## src/rtl/mac_pkg.sv

```systemverilog
// Shared definitions for the MAC engine: register offsets, FSM states and job configuration.
package mac_package;

  // Word offsets, decoded from periph_add[7:2]
  localparam logic [5:0] REG_TRIGGER = 6'h00;
  localparam logic [5:0] REG_STATUS  = 6'h03;
  localparam logic [5:0] REG_A_ADDR  = 6'h08;
  localparam logic [5:0] REG_B_ADDR  = 6'h09;
  localparam logic [5:0] REG_C_ADDR  = 6'h0A;
  localparam logic [5:0] REG_D_ADDR  = 6'h0B;
  localparam logic [5:0] REG_LEN     = 6'h0C;
  localparam logic [5:0] REG_SHIFT   = 6'h0D;

  typedef enum logic [1:0] {IDLE, LOAD, STORE, DONE} state_t;

  typedef struct packed {
    logic [31:0] a_addr;
    logic [31:0] b_addr;
    logic [31:0] c_addr;
    logic [31:0] d_addr;
    logic [31:0] len;
    logic [4:0]  shift;
  } cfg_t;

  function automatic logic [31:0] be_merge(input logic [31:0] old_val,
                                           input logic [31:0] wdata,
                                           input logic [3:0]  be);
    logic [31:0] res;
    res = old_val;
    for (int unsigned i = 0; i < 4; i++)
      if (be[i]) res[8*i +: 8] = wdata[8*i +: 8];
    return res;
  endfunction

endpackage

```

## src/rtl/mac_engine.sv

```systemverilog
// Combinational datapath: d = c + ((a*b) >>> shift). MAC_SATURATE_EN clamps the result to 32-bit signed range.
module mac_engine
  import mac_package::*;
(
  input  logic [31:0] a,
  input  logic [31:0] b,
  input  logic [31:0] c,
  input  logic [4:0]  shift,
  output logic [31:0] d
);

  localparam logic signed [63:0] MAX_S32 = 64'sh0000_0000_7FFF_FFFF;
  localparam logic signed [63:0] MIN_S32 = 64'shFFFF_FFFF_8000_0000;

  logic signed [63:0] prod, shifted, sum;

  always_comb begin
    prod    = $signed({{32{a[31]}}, a}) * $signed({{32{b[31]}}, b});
    shifted = prod >>> shift;
    sum     = shifted + $signed({{32{c[31]}}, c});
`ifdef MAC_SATURATE_EN
    if (sum > MAX_S32)      d = 32'h7FFF_FFFF;
    else if (sum < MIN_S32) d = 32'h8000_0000;
    else                    d = sum[31:0];
`else
    d = sum[31:0];
`endif
  end

endmodule

```

## src/rtl/mac_top.sv

```systemverilog
// MAC HWPE top: peripheral register file, job FSM and TCDM port control.
// Optional result saturation is selected with MAC_SATURATE_EN (see mac_engine).
module mac_top
  import mac_package::*;
#(
  parameter int unsigned N_CORES = 8,
  parameter int unsigned MP      = 4,
  parameter int unsigned ID      = 10
) (
  input  logic                    clk_i,
  input  logic                    rst_ni,
  input  logic                    test_mode_i,
  output logic [MP-1:0]           tcdm_req,
  input  logic [MP-1:0]           tcdm_gnt,
  output logic [MP-1:0][31:0]     tcdm_add,
  output logic [MP-1:0]           tcdm_wen,
  output logic [MP-1:0][3:0]      tcdm_be,
  output logic [MP-1:0][31:0]     tcdm_data,
  input  logic [MP-1:0][31:0]     tcdm_r_data,
  input  logic [MP-1:0]           tcdm_r_valid,
  input  logic                    periph_req,
  output logic                    periph_gnt,
  input  logic [31:0]             periph_add,
  input  logic                    periph_wen,
  input  logic [3:0]              periph_be,
  input  logic [31:0]             periph_data,
  input  logic [ID-1:0]           periph_id,
  output logic [31:0]             periph_r_data,
  output logic                    periph_r_valid,
  output logic [ID-1:0]           periph_r_id,
  output logic [N_CORES-1:0][1:0] evt_o
);

  state_t            state, state_nx;
  cfg_t              cfg;
  logic [31:0]       idx;
  logic [2:0]        rd_pend, have, arrived;
  logic [2:0][31:0]  opnd;
  logic [31:0]       result, rdata, offs;
  logic [5:0]        reg_sel;
  logic              busy, wr, trigger, last;
  logic              unused;

  assign unused  = ^{test_mode_i, periph_add[31:8], periph_add[1:0],
                     tcdm_r_data[3], tcdm_r_valid[3]};

  assign reg_sel    = periph_add[7:2];
  assign busy       = (state != IDLE);
  assign wr         = periph_req && !periph_wen;
  assign trigger    = wr && (reg_sel == REG_TRIGGER) && !busy;
  assign last       = (idx == cfg.len - 32'd1);
  assign offs       = idx << 2;
  assign periph_gnt = periph_req;

  // An operand counts as arrived in the cycle its r_valid shows up, saving a cycle per element
  assign arrived = have | (tcdm_r_valid[2:0] & ~rd_pend);

  always_ff @(posedge clk_i or negedge rst_ni)
    if (!rst_ni) state <= IDLE;
    else         state <= state_nx;

  always_comb begin
    state_nx = state;
    unique case (state)
      IDLE:    if (trigger) state_nx = (cfg.len == '0) ? DONE : LOAD;
      LOAD:    if (&arrived) state_nx = STORE;
      STORE:   if (tcdm_gnt[3]) state_nx = last ? DONE : LOAD;
      DONE:    state_nx = IDLE;
      default: state_nx = IDLE;
    endcase
  end

  always_ff @(posedge clk_i or negedge rst_ni) begin
    if (!rst_ni) begin
      idx     <= '0;
      rd_pend <= '0;
      have    <= '0;
      opnd    <= '0;
    end else begin
      if (trigger) idx <= '0;
      if (state == STORE && tcdm_gnt[3]) idx <= idx + 32'd1;
      if (state_nx == LOAD && state != LOAD) begin
        rd_pend <= '1;
        have    <= '0;
      end else if (state == LOAD) begin
        for (int unsigned p = 0; p < 3; p++) begin
          if (rd_pend[p] && tcdm_gnt[p]) rd_pend[p] <= 1'b0;
          else if (!rd_pend[p] && !have[p] && tcdm_r_valid[p]) begin
            opnd[p] <= tcdm_r_data[p];
            have[p] <= 1'b1;
          end
        end
      end
    end
  end

  mac_engine u_engine (
    .a     (opnd[0]),
    .b     (opnd[1]),
    .c     (opnd[2]),
    .shift (cfg.shift),
    .d     (result)
  );

  always_comb begin
    tcdm_req     = '0;
    tcdm_req[3]  = (state == STORE);
    for (int unsigned p = 0; p < 3; p++)
      tcdm_req[p] = (state == LOAD) && rd_pend[p];
    tcdm_add[0]  = cfg.a_addr + offs;
    tcdm_add[1]  = cfg.b_addr + offs;
    tcdm_add[2]  = cfg.c_addr + offs;
    tcdm_add[3]  = cfg.d_addr + offs;
    tcdm_wen     = 4'b0111;
    tcdm_be      = '1;
    tcdm_data    = '0;
    tcdm_data[3] = result;
  end

  always_ff @(posedge clk_i or negedge rst_ni) begin
    if (!rst_ni) begin
      cfg <= '0;
    end else if (wr && !busy) begin
      case (reg_sel)
        REG_A_ADDR: cfg.a_addr <= be_merge(cfg.a_addr, periph_data, periph_be);
        REG_B_ADDR: cfg.b_addr <= be_merge(cfg.b_addr, periph_data, periph_be);
        REG_C_ADDR: cfg.c_addr <= be_merge(cfg.c_addr, periph_data, periph_be);
        REG_D_ADDR: cfg.d_addr <= be_merge(cfg.d_addr, periph_data, periph_be);
        REG_LEN:    cfg.len    <= be_merge(cfg.len, periph_data, periph_be);
        REG_SHIFT:  if (periph_be[0]) cfg.shift <= periph_data[4:0];
        default: ;
      endcase
    end
  end

  always_comb begin
    rdata = '0;
    case (reg_sel)
      REG_STATUS: rdata = {31'd0, busy};
      REG_A_ADDR: rdata = cfg.a_addr;
      REG_B_ADDR: rdata = cfg.b_addr;
      REG_C_ADDR: rdata = cfg.c_addr;
      REG_D_ADDR: rdata = cfg.d_addr;
      REG_LEN:    rdata = cfg.len;
      REG_SHIFT:  rdata = {27'd0, cfg.shift};
      default:    rdata = '0;
    endcase
  end

  always_ff @(posedge clk_i or negedge rst_ni) begin
    if (!rst_ni) begin
      periph_r_valid <= 1'b0;
      periph_r_id    <= '0;
      periph_r_data  <= '0;
    end else begin
      periph_r_valid <= periph_req;
      periph_r_id    <= periph_id;
      periph_r_data  <= (periph_req && periph_wen) ? rdata : '0;
    end
  end

  always_comb
    for (int unsigned k = 0; k < N_CORES; k++)
      evt_o[k] = {1'b0, state == DONE};

endmodule

```

## config.mk

```make
export PLATFORM = asap7
export DESIGN_NAME = mac_top
export DESIGN_NICKNAME = d
export VERILOG_FILES = /design/src/rtl/mac_pkg.sv /design/src/rtl/mac_engine.sv /design/src/rtl/mac_top.sv
export SDC_FILE = /design/constraint.sdc
export NUM_CORES = 2
export LEC_CHECK = 0
export ABC_AREA = 1
export BUFFER_PORTS_ARGS = -buffer_cell BUFx2_ASAP7_75t_R
export CORE_MARGIN = 2
export CORE_UTILIZATION = 60
export CORNER = TC
export DETAILED_ROUTE_END_ITERATION = 12
export PLACE_DENSITY = 0.8
export SKIP_CTS_REPAIR_TIMING = 1
export SLEW_MARGIN = 20
export SYNTH_ARGS = -nofsm -noshare
export SYNTH_HDL_FRONTEND = slang
export SYNTH_HIERARCHICAL = 1
export SYNTH_MINIMUM_KEEP_SIZE = 0
export SYNTH_SLANG_ARGS = --single-unit
export TNS_END_PERCENT = 5
```

## constraint.sdc

```tcl
# times in ps, capacitances in fF
create_clock -name clk_i -period 2690 [get_ports clk_i]
set_input_delay 0 -clock clk_i [delete_from_list [all_inputs] [get_ports clk_i]]
set_output_delay 0 -clock clk_i [all_outputs]
set_load 2 [all_outputs]
```

==> summary.md <==
| Metric | Value |
|---|---|
| CP max stage delay | `approximately 150 ps` |
| Crit path from | `opnd[38]$_DFFE_PN0P_` |
| DR vias | `about 82000` |
| Htree depth | `1` |
| DRC viols | `0` |
| Post-synthesis async set-or-reset flop share | `1.00` |
| Die Ht | `45.7 µm` |
| CP most frequent cell | `INVx1` |
| Overall die width | `45.7 µm` |
| FF+latch area | `roughly 130 µm²` |
| CTS sink count | `approximately 340` |
| First-pass GRT wire length | `~38000 µm` |
| Outcome | `complete, no violations` |
| Core Region | `1720 µm²` |
| Post-DR wirelength/cell | `about 2.3 µm` |
| Total Wirelength | `26200 µm` |
| Ys flop type | `DFFASRHQNx1` |
| Fin crit share | `0.622` |
| GP Congestion | `roughly 0.66` |
| CTS tree | `done` |
| Max_cap viols | `0` |
| Synth Register Bits | `344` |
| FP Rows | `around 150` |
| Grt total ovfl | `0` |
| Worst-Skew Late Latency | `about 110 ps` |
| Reg-to-Reg End | `opnd[72]$_DFFE_PN0P_` |
| Max Freq | `roughly 600 MHz` |
| WP data arrival | `around 1700 ps` |
| Layout Nets | `approximately 12000` |
| CP max-delay cell | `FAx1` |
| Clock Skew | `around 17 ps` |
| DRT iter0 DRCs | `between 1500 and 2000` |
| Vias in the first global route | `72850` |
| Reg2reg start | `state[1]$_DFF_PN0_` |
| GRT Total Usage | `0.137` |
| Avg Cell Area, Syn | `0.107 µm²` |
| Share of cells above drive strength 1 | `0.309` |
| Register area share after synthesis | `0.125` |
| HPWL Detailed | `approximately 20000 µm` |
| Synth warn | `33` |
| Mapped Area | `around 1000 µm²` |
| Final antenna-violating net count | `0` |
| CP startpoint kind | `flop` |
| Crit path kind | `reg -> out` |
| Diode count | `0` |
| Final Hold Vio Count | `0` |
| Final setup fails | `0` |
| Routed vias/inst | `7.18` |
| Clk buf depth | `3` |
| Largest fanout on the critical path | `34` |
| # IOs | `559` |
| Slew Viols, Final | `0` |
| Worst-Margin Slew | `around 250 ps` |
| CP Capture Type | `output port` |
| Area post-placement | `between 1000 and 1500 µm²` |
| Port Buffer Count | `around 370` |
| Drt first pass iters | `5` |
| Multi-input logic area | `~760 µm²` |
| Fill count | `8354` |
| Reg2Reg Depth | `7` |
| Largest net degree at the start of global routing | `101` |
| Setup repair after global routing missed its margin | `no` |
| Max-slew headroom | `0.227` |
| DIE AREA | `between 2000 and 2500 µm²` |
| Hold Crit Class | `in -> reg` |
| Synth unique cells | `47` |
| Mapped Cells | `just under 10000` |
| Layout area overhead | `10.0%` |
| Clock transition at path regs | `roughly 17 ps` |
| Setup crit end | `tcdm_data[126]` |
| Tmin final | `~1700 ps` |
| Worst Path Required | `around 2700 ps` |
| Sum Neg Setup Slack | `0 ps` |
| Initial core utilization | `0.606` |
| Root Buffer | `BUFx8` |
| Final std cell area, no fill | `between 1000 and 1500 µm²` |
| Num CTS Buffers | `23` |
| R2r setup slk | `about 2200 ps` |
[Yosys cell counts, types with 4 or more instances]
cell type | n | area, µm²
AND2x2 | 1244 | 109
AND3x1 | 104 | 9.10
AND4x1 | 7 | 0.714
AO21x1 | 676 | 59.1
AO221x1 | 50 | 7.29
AO22x1 | 8 | 1.05
AO32x1 | 62 | 7.23
AOI211x1 | 6 | 1.05
AOI21x1 | 446 | 52.0
AOI221x1 | 5 | 1.02
BUFx2 | 494 | 36.0
BUFx3 | 14 | 1.22
BUFx4 | 7 | 0.714
BUFx5 | 13 | 1.52
BUFx6f | 8 | 1.17
DFFASRHQNx1 | 344 | 130
FAx1 | 1027 | 210
INVx1 | 2551 | 112
INVx2 | 9 | 0.525
MAJx2 | 6 | 0.787
NAND2x1 | 563 | 49.3
NAND2x2 | 27 | 3.94
NAND3x1 | 46 | 7.38
NOR2x1 | 840 | 73.5
NOR2x2 | 17 | 2.48
NOR3x1 | 25 | 4.01
OA211x2 | 4 | 0.467
OA21x2 | 80 | 8.16
OAI21x1 | 396 | 46.2
OR2x2 | 17 | 1.49
OR3x1 | 20 | 1.75
XNOR2x2 | 97 | 15.6
XOR2x1 | 4 | 0.700
XOR2x2 | 521 | 83.6
[per-layer routing]
layer  wire, µm  vias up  global-route usage
M2         7680    45344               0.322
M4         4180      766              0.0385
M1            -    28474                   -
M6           10        2                   0
M7            5        -                   0
M5          948       14              0.0232
M3        13300     7577               0.286
[state kept, by name, indices dropped and copies added (netlist names)]
name	flops
cfg	165
opnd	96
idx	32
periph_r_data	32
periph_r_id	10
have	3
rd_pend	3
state	2
periph_r_valid	1
[kinds of logic after synthesis]
logic type | synth area share
DFF | 0.125
and+or+nand+nor | 0.254
other | 0.0000839
xor gates and xnor gates | 0.0961
buffers and inverters | 0.147
AOI/OAI and AO/OA | 0.177
adders and majority gates | 0.202
[final cells by class]
type,count,share of cell area
Tap cell,383,0.00974
Timing Repair Buffer,1330,0.0898
Clock buffer,32,0.00737
Inverter,2561,0.0980
Clock inverter,10,0.00169
Tie cell,468,0.0178
Multi-Input combinational cell,6317,0.662
Sequential cell,344,0.114
[placed cells by master (no fill, tap or decap), drive strengths merged]
| cell type | count |
|---|---|
| INV | 2568 |
| BUF | 1362 |
| AND2 | 1247 |
| FA | 1027 |
| NOR2 | 857 |
| AO21 | 676 |
| NAND2 | 590 |
| XOR2 | 525 |
| AOI21 | 446 |
| OAI21 | 396 |
| TIEHI | 363 |
| DFFASRHQN | 344 |
| TIELO | 105 |
| AND3 | 105 |
| XNOR2 | 99 |
| OA21 | 80 |
| AO32 | 62 |
| AO221 | 50 |
| NAND3 | 49 |
| NOR3 | 25 |
| OR3 | 20 |
| OR2 | 17 |
| AO22 | 8 |
| AND4 | 7 |
| MAJ | 6 |
| AOI211 | 6 |
| AOI221 | 5 |
| OA211 | 4 |
| OR4 | 3 |
| CKINVDC | 3 |
| AND5 | 2 |
| OAI22 | 2 |
| AOI22 | 2 |
| OA22 | 1 |
[worst min-delay path by stage]
stage | from | end | slack [ps] | cells past startpoint
final | tcdm_gnt[3] | state[1]$_DFF_PN0_ | 3 | 6
after global routing | tcdm_gnt[0] | rd_pend[0]$_DFFE_PN0P_ | 0.3 | 8
after CTS | periph_id[0] | periph_r_id[0]$_DFF_PN0_ | -126 | 1
after detailed placement | periph_id[0] | periph_r_id[0]$_DFF_PN0_ | 6 | 1
after global placement | periph_id[3] | periph_r_id[3]$_DFF_PN0_ | 5 | 1
after floorplan | rst_ni | cfg[0]$_DFFE_PN0P_ | -21 | 0
[worst max-delay path, delay by kind of cell (launching register included)]
kind | cells | cell delay [ps]
adders and majority gates | 7 | 494
buffers and inverters | 12 | 315
AOI/OAI and AO/OA | 10 | 249
and+or+nand+nor | 11 | 238
xor gates and xnor gates | 4 | 190
DFF | 1 | 63
[through the flow]
step	hold WS, ps	cells	worst slack, ps	utilization
5_1_grt	0.272	11445	951	0.667
3_5_place_dp	5.51	10539	1131	0.622
3_3_place_gp	5.42	10535	1128	0.622
2_1_floorplan	-21.2	10228	1185	-
4_1_cts	-126	10581	1014	0.628
6_report	2.51	11445	1018	0.667
Power is left out: the tool's default activity adds up to more than one toggle a clock period on the data nets, which glitch-free logic cannot reach.
